File: src/rtl/fifo_defines_pkg.sv
// ============================================================================
// Module : fifo_defines_pkg
// Brief  : Shared widths and types for the FIFO / function-generator path.
// Rev    : 1.1 - adds gen_burst_ctrl state type and defaults
// ============================================================================
`default_nettype none

package fifo_defines_pkg;

    localparam int INT_BITS = 16;

    localparam int GEN_CTRL_CNT_WIDTH   = 16;
    localparam int GEN_CTRL_CONF_CYCLES = 2;

    typedef enum logic [2:0] {
        GC_IDLE   = 3'd0,
        GC_CONFIG = 3'd1,
        GC_RUN    = 3'd2,
        GC_PAUSE  = 3'd3,
        GC_DONE   = 3'd4
    } gen_ctrl_state_t;

endpackage

`default_nettype wire

File: src/rtl/gen_ctrl_sample_cnt.sv
// ============================================================================
// Module : gen_ctrl_sample_cnt
// Brief  : Clearable up-counter with terminal compare (len-1); wraps or saturates.
// Rev    : 1.0 - initial release
// ============================================================================
`default_nettype none

module gen_ctrl_sample_cnt
    import fifo_defines_pkg::*;
#(
    parameter int CNT_WIDTH = GEN_CTRL_CNT_WIDTH,
    parameter bit SATURATE  = 1'b0
) (
    input  logic                 clk,
    input  logic                 rst,
    input  logic                 clr_i,
    input  logic                 inc_i,
    input  logic [CNT_WIDTH-1:0] len_i,
    output logic [CNT_WIDTH-1:0] cnt_o,
    output logic                 term_o
);

    logic [CNT_WIDTH-1:0] cnt_q;
    logic [CNT_WIDTH-1:0] cnt_d;
    logic [CNT_WIDTH-1:0] cnt_inc;

    generate
        if (SATURATE) begin : g_sat
            assign cnt_inc = (cnt_q == '1) ? cnt_q : cnt_q + CNT_WIDTH'(1);
        end else begin : g_wrap
            assign cnt_inc = cnt_q + CNT_WIDTH'(1);
        end
    endgenerate

    always_comb begin
        cnt_d = cnt_q;
        if (clr_i) begin
            cnt_d = '0;
        end else if (inc_i) begin
            cnt_d = cnt_inc;
        end
    end

    always_ff @(posedge clk or negedge rst) begin
        if (!rst) begin
            cnt_q <= '0;
        end else begin
            cnt_q <= cnt_d;
        end
    end

    assign cnt_o  = cnt_q;
    // A zero length means "no terminal count" (continuous mode).
    assign term_o = (len_i != '0) && (cnt_q == len_i - CNT_WIDTH'(1));

endmodule

`default_nettype wire

File: src/rtl/gen_burst_ctrl.sv
// ============================================================================
// Module : gen_burst_ctrl
// Brief  : Burst sequencer for funct_generator: config phase, counted run,
//          FIFO-full throttling and completion pulse.
//          Optional macro GEN_CTRL_DROP_CNT_EN adds drop_cnt_o.
// Rev    : 1.0 - initial release
// ============================================================================
`default_nettype none

module gen_burst_ctrl
    import fifo_defines_pkg::*;
#(
    parameter int CNT_WIDTH   = GEN_CTRL_CNT_WIDTH,
    parameter int CONF_CYCLES = GEN_CTRL_CONF_CYCLES
) (
    input  logic                       clk,
    input  logic                       rst,
    input  logic                       start_i,
    input  logic                       abort_i,
    input  logic [CNT_WIDTH-1:0]       burst_len_i,
    input  logic signed [INT_BITS-1:0] amp_cfg_i,
    input  logic [1:0]                 sel_cfg_i,
    input  logic                       fifo_full_i,
    input  logic                       gen_wr_en_i,
    output logic                       en_low_o,
    output logic                       enh_conf_o,
    output logic signed [INT_BITS-1:0] amp_o,
    output logic [1:0]                 sel_o,
    output logic                       busy_o,
    output logic                       done_o,
    output logic [CNT_WIDTH-1:0]       sample_cnt_o
`ifdef GEN_CTRL_DROP_CNT_EN
    ,
    output logic [CNT_WIDTH-1:0]       drop_cnt_o
`endif
);

    localparam int                CONF_W    = (CONF_CYCLES > 1) ? $clog2(CONF_CYCLES) : 1;
    localparam logic [CONF_W-1:0] CONF_LAST = CONF_W'(CONF_CYCLES - 1);

    gen_ctrl_state_t            state_q, state_d;
    logic [CONF_W-1:0]          conf_cnt_q, conf_cnt_d;
    logic signed [INT_BITS-1:0] amp_q, amp_d;
    logic [1:0]                 sel_q, sel_d;
    logic [CNT_WIDTH-1:0]       len_q, len_d;
    logic                       en_low_q, en_low_d;
    logic                       enh_conf_q, enh_conf_d;
    logic                       busy_q, busy_d;
    logic                       done_q, done_d;

    logic accept;
    logic active;
    logic sample_inc;
    logic cnt_term;
    logic term_hit;

    assign accept     = (state_q == GC_IDLE) && start_i && !abort_i;
    assign active     = (state_q == GC_RUN) || (state_q == GC_PAUSE);
    assign sample_inc = active && gen_wr_en_i;
    // An in-flight sample landing in PAUSE can also complete the burst.
    assign term_hit   = sample_inc && cnt_term;

    gen_ctrl_sample_cnt #(
        .CNT_WIDTH (CNT_WIDTH),
        .SATURATE  (1'b0)
    ) u_sample_cnt (
        .clk    (clk),
        .rst    (rst),
        .clr_i  (accept),
        .inc_i  (sample_inc),
        .len_i  (len_q),
        .cnt_o  (sample_cnt_o),
        .term_o (cnt_term)
    );

`ifdef GEN_CTRL_DROP_CNT_EN
    logic drop_term_unused;

    gen_ctrl_sample_cnt #(
        .CNT_WIDTH (CNT_WIDTH),
        .SATURATE  (1'b1)
    ) u_drop_cnt (
        .clk    (clk),
        .rst    (rst),
        .clr_i  (accept),
        .inc_i  (sample_inc && fifo_full_i),
        .len_i  ('0),
        .cnt_o  (drop_cnt_o),
        .term_o (drop_term_unused)
    );
`endif

    always_ff @(posedge clk or negedge rst) begin
        if (!rst) begin
            state_q    <= GC_IDLE;
            conf_cnt_q <= '0;
            amp_q      <= '0;
            sel_q      <= '0;
            len_q      <= '0;
            en_low_q   <= 1'b1;
            enh_conf_q <= 1'b0;
            busy_q     <= 1'b0;
            done_q     <= 1'b0;
        end else begin
            state_q    <= state_d;
            conf_cnt_q <= conf_cnt_d;
            amp_q      <= amp_d;
            sel_q      <= sel_d;
            len_q      <= len_d;
            en_low_q   <= en_low_d;
            enh_conf_q <= enh_conf_d;
            busy_q     <= busy_d;
            done_q     <= done_d;
        end
    end

    always_comb begin
        state_d    = state_q;
        conf_cnt_d = conf_cnt_q;
        amp_d      = amp_q;
        sel_d      = sel_q;
        len_d      = len_q;
        case (state_q)
            GC_IDLE: begin
                if (accept) begin
                    state_d    = GC_CONFIG;
                    conf_cnt_d = '0;
                    amp_d      = amp_cfg_i;
                    sel_d      = sel_cfg_i;
                    len_d      = burst_len_i;
                end
            end
            GC_CONFIG: begin
                conf_cnt_d = conf_cnt_q + CONF_W'(1);
                if (abort_i) begin
                    state_d = GC_DONE;
                end else if (conf_cnt_q == CONF_LAST) begin
                    state_d = fifo_full_i ? GC_PAUSE : GC_RUN;
                end
            end
            GC_RUN: begin
                if (abort_i || term_hit) begin
                    state_d = GC_DONE;
                end else if (fifo_full_i) begin
                    state_d = GC_PAUSE;
                end
            end
            GC_PAUSE: begin
                if (abort_i || term_hit) begin
                    state_d = GC_DONE;
                end else if (!fifo_full_i) begin
                    state_d = GC_RUN;
                end
            end
            GC_DONE: begin
                state_d = GC_IDLE;
            end
            default: begin
                state_d = GC_IDLE;
            end
        endcase
    end

    // Outputs are decoded from the next state so they register alongside it.
    always_comb begin
        en_low_d   = (state_d != GC_RUN);
        enh_conf_d = (state_d == GC_CONFIG);
        busy_d     = (state_d == GC_CONFIG) || (state_d == GC_RUN) || (state_d == GC_PAUSE);
        done_d     = (state_d == GC_DONE);
    end

    assign en_low_o   = en_low_q;
    assign enh_conf_o = enh_conf_q;
    assign amp_o      = amp_q;
    assign sel_o      = sel_q;
    assign busy_o     = busy_q;
    assign done_o     = done_q;

endmodule

`default_nettype wire
File: config.mk
export PLATFORM = asap7
export DESIGN_NAME = gen_burst_ctrl
export DESIGN_NICKNAME = d
export VERILOG_FILES = /design/src/rtl/fifo_defines_pkg.sv /design/src/rtl/gen_ctrl_sample_cnt.sv /design/src/rtl/gen_burst_ctrl.sv
export SDC_FILE = /design/constraint.sdc
export NUM_CORES = 1
export LEC_CHECK = 0
export BUFFER_PORTS_ARGS = -buffer_cell BUFx2_ASAP7_75t_R
export CAP_MARGIN = 5
export CORE_ASPECT_RATIO = 1.75
export CORE_MARGIN = 1.2
export CORE_UTILIZATION = 55
export CORNER = WC
export DETAILED_ROUTE_END_ITERATION = 8
export GPL_ROUTABILITY_DRIVEN = 1
export PLACE_DENSITY = 0.82
export SLEW_MARGIN = 20
export SYNTH_ARGS = -nofsm -noshare
export SYNTH_HDL_FRONTEND = slang
export SYNTH_SLANG_ARGS = --single-unit
File: constraint.sdc
# times in ps, capacitances in fF
create_clock -name clk -period 956 [get_ports clk]
set_input_delay 0 -clock clk [delete_from_list [all_inputs] [get_ports clk]]
set_output_delay 0 -clock clk [all_outputs]
set_load 10 [all_outputs]
==> impl_summary.md, run 1 <==
Global routing
Global routing consumed, on the M2 layer, 18.59% of the routing resources. For this run, the total global-route usage over all layers was measured as 9.974%. For this run, global-route usage on M4 was measured as 3.340%. The number of global-route vias before repair is 3709. M3 is the most crowded layer. The first global-routing pass estimated 1.723 mm of wire.

The total overflow reported by the global router is 0. Entering global routing, the biggest net connects 48 pins. The global routing M3 resource utilization is 22.38%.

STA
Headroom to the max-slew limit came out at 27.66%. The hold violation total from the final report is 0. The number of endpoints failing setup at the final stage is 0.

After layout, the worst path uses 63.57% of the clock period. Based on the critical path, the design can be clocked at up to 1645 MHz. Hold is met by 8.196 ps.

The max-slew violation count was 0. Across the routed clock network, the largest skew measured is 6.387 ps. The worst-margin pin slew is 231.5 ps. The clock period could shrink to 607.7 ps. The final-layout setup total negative slack is 0 ps. Setup repair after global routing left no endpoint under its margin.

Worst hold path
The tightest min-delay check is of the in -> async type.

Clock tree
After clock tree synthesis, the clock-pin slew on the worst setup and hold paths is 30 ps. The CTS tree is done. The number of buffers added for setup after CTS is 0.

In this run the number of H-tree levels came out at 3. The longest clock path from root to sink contains 2 buffers. The number of buffers added by the clock tree synthesis step is 9. The source-to-sink clock delay at the later pin of the worst-skew pair is 90 ps. In this run the clock root is driven by a BUFx4_ASAP7_75t_R. The clock drives 57 sinks. The number of cells upsized or downsized after cts is 0. The hold buffer count at CTS is 93.

Route
The count of vias placed by the detailed router is 3824. Using the TritonRoute via totals, the vias-per-cell ratio works out to 5.956. The per-cell routed wire length is 1.657 um. Once detail routing completed, the nets flagged for antenna violations numbered 0. For this block, the routed nets add up to 1.064 mm of wire. The iteration-0 DRC count of the detailed router is 85. The first detailed-routing pass took 4 iterations. The number of remaining DRC errors is 0.

Placement
The number of buffers inserted by port buffering is 77. The placer's final routability congestion estimate is 0.5709. Counting tap cells, the placed design contains a total of 533 instances.

The placed wire-length estimate after detailed placement is 702.3 um.

Layout
The filler-free cell count of the finished design is 642. The count of nets after finishing is 589. Relative to the synthesized area, the layout overhead comes to 40.45%. In the final layout, the share of cells above drive strength 1 is 46.21%.

The antenna diode count is 0.

Power
The static power due to leakage is 655.5 nW. VDD sags by at most 0.001090 V. The sum of internal, switching and leakage power is 0.0002954 W. Power spread over the standard cell area amounts to 4583 mW/mm^2.

Status
The run finished with clean final reports.

Critical path
The worst setup path is of the reg -> reg kind. The critical path capture point type is a flip-flop. The worst path required time is 1014 ps. The worst setup path is launched from a flip-flop. Of all nets on the critical path, the largest fanout is 7.

The data arrival at the endpoint of the critical path is 666 ps.

Synth
Counting flops and latches in the post-synthesis netlist gives 57. The synthesized netlist cell count is 322. The combined area of all synthesized cells is 45.88 um^2. The share of the Yosys chip area taken by registers is 47.09%.

The count of different cell masters after synthesis is 28. For this run, the number of Yosys warnings is 1. After synthesis, the mean cell area works out to 0.1425 um^2.

Floorplanning
In this run the core area contains 44 standard-cell rows. Once the floorplan was initialized, standard cells occupied 56.32% of the core. The core region is 81.47 um^2. The horizontal die dimension is 9.304 um. The height of the die is 14.48 um.

During I/O placement, the number of pins put on the boundary was 78. The total die area is 134.7 um^2.

Run
The max-cap check violation count is 0.
[per-layer routing]
layer | wire, um | part of all wire (%)
M2 | 317 | 30
M3 | 593 | 56
M4 | 103 | 9.7
M5 | 49 | 4.6
M6 | 0 | 0
M7 | 0 | 0
[kinds of logic (layout without fill, tap and decap cells)]
group | Yosys count | count (layout) | synth area share (%)
simple gates | 121 | 121 | 25.04
buf+inv | 60 | 236 | 6.609
compound gates | 59 | 59 | 12.77
flops | 57 | 57 | 47.09
xor+xnor | 24 | 24 | 8.389
other cells | 1 | 57 | 0.09533
[synthesized netlist by cell type]
cell	count	area share (%)
DFFASRHQNx1_ASAP7_75t_R	57	47
INVx1_ASAP7_75t_R	46	4.4
AO21x1_ASAP7_75t_R	40	7.6
AND2x2_ASAP7_75t_R	28	5.3
XNOR2x2_ASAP7_75t_R	18	6.3
AND3x1_ASAP7_75t_R	17	3.2
NOR2x1_ASAP7_75t_R	17	3.2
NAND2x1_ASAP7_75t_R	16	3.1
BUFx2_ASAP7_75t_R	12	1.9
OR3x1_ASAP7_75t_R	9	1.7
OR4x1_ASAP7_75t_R	7	1.6
OR5x1_ASAP7_75t_R	7	1.8
AND4x1_ASAP7_75t_R	6	1.3
OA21x2_ASAP7_75t_R	6	1.3
XOR2x2_ASAP7_75t_R	6	2.1
AND5x1_ASAP7_75t_R	5	1.3
OAI21x1_ASAP7_75t_R	4	1.0
OR2x2_ASAP7_75t_R	4	0.76
NOR3x1_ASAP7_75t_R	3	1.0
OA211x2_ASAP7_75t_R	3	0.76
AO221x1_ASAP7_75t_R	2	0.64
AOI21x1_ASAP7_75t_R	2	0.51
NAND3x1_ASAP7_75t_R	2	0.70
AO31x2_ASAP7_75t_R	1	0.51
AOI211x1_ASAP7_75t_R	1	0.38
BUFx3_ASAP7_75t_R	1	0.19
INVx2_ASAP7_75t_R	1	0.13
TIEHIx1_ASAP7_75t_R	1	0.095
[through the flow]
step / setup WS, ps / utilization [%] / area, um^2
6_report: 348.3 / 79.10 / 64.44
5_1_grt: 343.0 / 79.10 / 64.44
4_1_cts: 352.2 / 79.10 / 64.44
3_5_place_dp: 382.6 / 68.49 / 55.80
3_3_place_gp: 389.6 / 68.49 / 55.80
2_1_floorplan: 415.5 / - / 48.33
[report_power, final]
part	switching (W)	internal (W)	leakage (nW)	total [W]
registers	0.0000180	0.0000755	123	0.0000936
clock network	0.0000193	0.0000267	31.9	0.0000460
logic	0.0000889	0.0000663	501	0.000156
[final cells by class]
| class | count | area, um^2 |
|---|---|---|
| multi-input combinational | 204 | 21.20 |
| inverter | 47 | 2.070 |
| sequential | 57 | 21.61 |
| timing repair buffer | 173 | 12.64 |
| tap | 88 | 2.566 |
| clock buffer | 15 | 1.793 |
| tie | 57 | 2.493 |
| clock inverter | 1 | 0.07290 |
| fill | 367 | 17.03 |
[worst paths after layout]
check | start | depth (start not counted) | slack [ps] | endpoint
min in group clk | fifo_full_i | 4 | 11 | state_q[0]
min | rst | 4 | 8 | u_sample_cnt.cnt_o[12]
max | len_q[1] | 7 | 348 | en_low_o
max in group asynchronous | rst | 4 | 838 | en_low_o
min reg2reg | amp_o[10] | 2 | 103 | amp_o[10]
max reg2reg | len_q[1] | 7 | 348 | en_low_o
[worst max-delay path, stage by stage, from the launching register on]
cell	delay [ps]
DFFASRHQNx1_ASAP7_75t_R	117
AND4x1_ASAP7_75t_R	99
XNOR2x2_ASAP7_75t_R	71
OR5x1_ASAP7_75t_R	72
OR5x1_ASAP7_75t_R	79
OR4x1_ASAP7_75t_R	76
NAND3x1_ASAP7_75t_R	30
BUFx2_ASAP7_75t_R	30
[state kept, by name, summed over array words and instances (netlist names)]
signal and cells:
busy_o 1, amp_o 16, conf_cnt_q 1, state_q 2, len_q 16, enh_conf_o 1
sel_o 2, u_sample_cnt.cnt_o 16, en_low_o 1, done_o 1
[cell usage in the layout, fill, tap and decap left out, drive strengths merged]
cell type / count
BUF: 188
DFFASRHQN: 57
TIEHI: 57
INV: 48
AO21: 40
AND2: 28
XNOR2: 18
NOR2: 17
AND3: 17
NAND2: 16
OR3: 9
OR4: 7
OR5: 7
OA21: 6
XOR2: 6
AND4: 6
AND5: 5
OR2: 4
OAI21: 4
NOR3: 3
OA211: 3
NAND3: 2
AO221: 2
AOI21: 2
AOI211: 1
AO31: 1
Note: power is estimated with default switching activity, not from simulation.
==> run 2, diff against run 1 <==
CORE_UTILIZATION = 50   (was 55)
PLACE_DENSITY = 0.79   (was 0.82)
clock period = 490 ps   (was 956 ps; I/O delays follow)
==> run 2 against run 1 <==
  * The flow now finishes with violations (negative setup slack)
  * Sequential power rose by 82%
  * Combinational power rose by 120%
  * Via count rose by 2.5%
  * Maximum frequency rose by 20%
  * Core utilization fell by 3.3 points
  * Clock skew rose by 1.4 ps
  * Count of clock-buffer cells in the layout fell by 2
  * Total power rose by 100%
  * Global-route usage fell by 0.26 points
  * Critical path depth fell by 1
  * Critical endpoint unchanged
  * Largest power group unchanged
==> impl_summary.md, run 2 (synthesized netlist as in run 1, its figures left out) <==
Status
The run finished, with violations left. The checks that failed: negative setup slack.

Placement
The number of placed instances, taps included came to 570 (+6.9%). The placer's final routability congestion estimate is 0.5783 (+1.3%). The placed wire-length estimate after detailed placement is 744.8 um (+6.1%).

The number of buffers inserted by port buffering is 77 (unchanged). The setup slack after placement is -21.92 ps (-404.5 ps).

Critical path
The worst setup path is captured at a flip-flop. The last element of the critical path is en_low_o. The most frequent cell on the critical path is OR5x1_ASAP7_75t_R. The largest stage delay on the critical path is 106 ps (-11 ps). The type of the setup path with the least slack is reg -> reg. The data arrival at the endpoint of the critical path is 561 ps (-105 ps). Walking the worst path, the cells encountered are AND5x1 > XNOR2x2 > OR5x1 > OR5x1 > OR4x1 > NAND3x1. In this run the critical register-to-register path is captured at en_low_o. Broken down by cell family, the worst path's largest delay share belongs to simple AND/OR/NAND/NOR gates. The worst path required time is 547 ps (-467 ps). The cell count of the worst reg-to-reg path is 6 (-1).

STA classifies the critical path startpoint as a flip-flop. Tracing the worst setup path back leads to its startpoint at len_q[4]. The total number of cells along the worst setup path is 6 (-1). The worst setup slack for register-to-register paths is -14 ps (-363 ps). The top fanout value on the critical path came to 4 (-3). The worst register-to-register path begins at len_q[4]. The sum of buffers and inverters on the critical path is 0 (-1). Among all stages on the critical path, the largest delay is contributed by DFFASRHQNx1_ASAP7_75t_R.

Layout
The antenna diode count is 0 (unchanged). The library cell used most frequently in the layout, excluding fill and tap cells, is BUFx2_ASAP7_75t_R. The count of nets after finishing is 628 (+6.6%). The area growth from synthesis to layout is 47.35%. In the layout the commonest cells are BUFx2_ASAP7_75t_R (206), DFFASRHQNx1_ASAP7_75t_R (57), TIEHIx1_ASAP7_75t_R (57), INVx1_ASAP7_75t_R (46), AO21x1_ASAP7_75t_R (40). The filler-free cell count of the finished design is 685 (+6.7%). The number of fill cells in the layout is 437 (+19%). The ratio of cells with drive above 1 in the final layout is 49.92% (+3.7 points). The end-of-flow core utilization is 75.79% (-3.3 points).

Floorplanning
The horizontal die dimension is 9.641 um (+3.6%). The total die area was 145.3 um^2 (+7.8%). The starting utilization of the core area is 51.44% (-4.9 points). The number of top-level design ports came to 78 (unchanged).

The area of the core region is 89.20 um^2 (+9.5%). The placement row count came to 46 (+4.5%). The height of the die is 15.07 um (+4.1%).

STA
The share of the cycle needed by the critical path after routing was 102.9% (+39 points). The maximum clock frequency came to 1983 MHz (+20%). The worst path setup slack after routing was -14.41 ps (-362.7 ps).

The clock period minus final worst setup slack is 504.4 ps (-103.3 ps). The relative max-transition margin is 59.53% (+32 points). The hold violation total from the final report came to 0 (unchanged).

The max-slew violation count is 0 (unchanged). The number of endpoints failing setup at the final stage is 4 (+4). Setup repair after global routing could not meet its margin everywhere.

The worst-margin pin slew is 129.5 ps (-102.0 ps). The maximum clock skew at final layout came to 7.777 ps (+1.390 ps).

Global routing
The number of global-route vias before repair is 3966 (+6.9%). The global routing M3 resource utilization is 22.23% (-0.15 points). The total overflow reported by the global router is 0 (unchanged). The global routing M2 resource utilization came to 17.04% (-1.5 points). The M4 track utilization from global routing is 3.443% (+0.10 points). The first-pass GRT wire length came to 1.780 mm (+3.3%).

The total track usage is 9.718% (-0.26 points). The maximum number of pins on one net before global-route repair was 48 (unchanged). The global-route layer with the greatest usage is M3.

Clock tree
The tree is rooted in a BUFx4_ASAP7_75t_R. The clock edge transition at the registers on the reported setup and hold paths is 34 ps (+4 ps). The number of buffers added by the clock tree synthesis step is 9 (unchanged). The source-to-sink clock delay at the later pin of the worst-skew pair is 91 ps (about the same). The buffer levels on the longest clock path is 2 (unchanged). The number of sinks handled by clock tree synthesis is 57 (unchanged). The count of H-tree levels built during CTS is 3 (unchanged).

TritonCTS built the clock tree.

Route
The via count normalized by instance count is 5.721 (-3.9%). The per-cell routed wire length is 1.616 um (-2.5%). The number of remaining DRC errors is 0 (unchanged). The final routed wirelength across all metal layers is 1.107 mm (+4.0%).

The detailed-routed wire length on M4 is 95 um (-7.8%). The remaining antenna violation count is 0 (unchanged). The routed length on M3 came to 628 um (+5.9%). The iteration-0 DRC count of the detailed router is 79 (-7.1%). The count of vias placed by the detailed router came to 3919 (+2.5%). The number of optimization iterations in the first detailed-route pass was 4 (unchanged). The wire length the detailed router placed on M2 is 328 um (+3.5%).

Power
The power per standard cell area came to 8811 mW/mm^2 (+92%). The maximum vdd drop is 0.002159 V (+98%). The static power due to leakage is 713.1 nW (+8.8%).

Worst hold path
The worst min-delay path category is in -> async.

Run
The max-cap check violation count is 0 (unchanged).
[run 2: changes by cell type in the layout (fill, tap and decap cells not counted), moves of 2 or more]
cell / before / now
BUFx2_ASAP7_75t_R: 173 / 206
BUFx3_ASAP7_75t_R: 2 / 4
INVx4_ASAP7_75t_R: 0 / 2
BUFx8_ASAP7_75t_R: 3 / 1
BUFx6f_ASAP7_75t_R: 0 / 2
[run 2: worst reg2reg max path: cells and delay by family, from the launching register on]
| family | cells | stage delay, ps |
|---|---|---|
| XOR/XNOR | 1 | 55 |
| AND/OR/NAND/NOR | 5 | 309 |
| flip-flops | 1 | 106 |
[run 2: timing repair]
item | 4_1_cts | 5_1_grt
endpoints found under the setup margin | 6 | 8
endpoints found under the hold margin | 81 | 0
setup buffers | 2 | 1
hold buffers | 96 | 0
pin swaps | 7 | 14
cloned | 0 | 0
[run 2: final cells by class]
type,count,area [um^2],area share (%)
Sequential cell,57,21.61,31.96
Multi-Input combinational cell,204,21.21,31.38
Timing Repair Buffer,212,15.70,23.23
Tap cell,92,2.683,3.968
Tie cell,57,2.493,3.688
Inverter,47,2.085,3.084
Clock buffer,13,1.575,2.329
Clock inverter,3,0.2479,0.3666
[run 2: through the flow]
stage | power (W) | setup TNS, ps | instance area (um^2) | hold WS, ps
final | 0.0005957 | -23.31 | 67.61 | 0.4314
after global routing | 0.0006135 | -74.37 | 67.61 | 0.2179
after CTS | 0.0005910 | -19.37 | 67.51 | 2.239
after detailed placement | 0.0004804 | -47.91 | 58.45 | 36.36
after global placement | 0.0004767 | -27.31 | 58.45 | 36.17
after floorplan | 0.0004155 | -198.7 | 48.35 | -42.84
[run 2: worst min-delay path by stage]
stage                        endpoint  slack, ps  cells after the start
5_1_grt        u_sample_cnt.cnt_o[14]        0.2                      5
4_1_cts        u_sample_cnt.cnt_o[10]          2                      5
2_1_floorplan                en_low_o        -43                      0
3_3_place_gp                 len_q[7]         36                      2
3_5_place_dp   u_sample_cnt.cnt_o[15]         36                      1
6_report       u_sample_cnt.cnt_o[10]        0.4                      5
[run 2: report_power, final]
group	switching [W]	internal, W
clock	0.0000407	0.0000482
combinational	0.000191	0.000146
sequential	0.0000226	0.000147
total	0.000254	0.000341
[run 2: per-layer routing]
layer	share of wire, %	vias to the layer above
M7	0	-
M6	0	0
M5	5.0	0
M4	8.6	55
M3	57	212
M2	30	2108
M1	-	1544
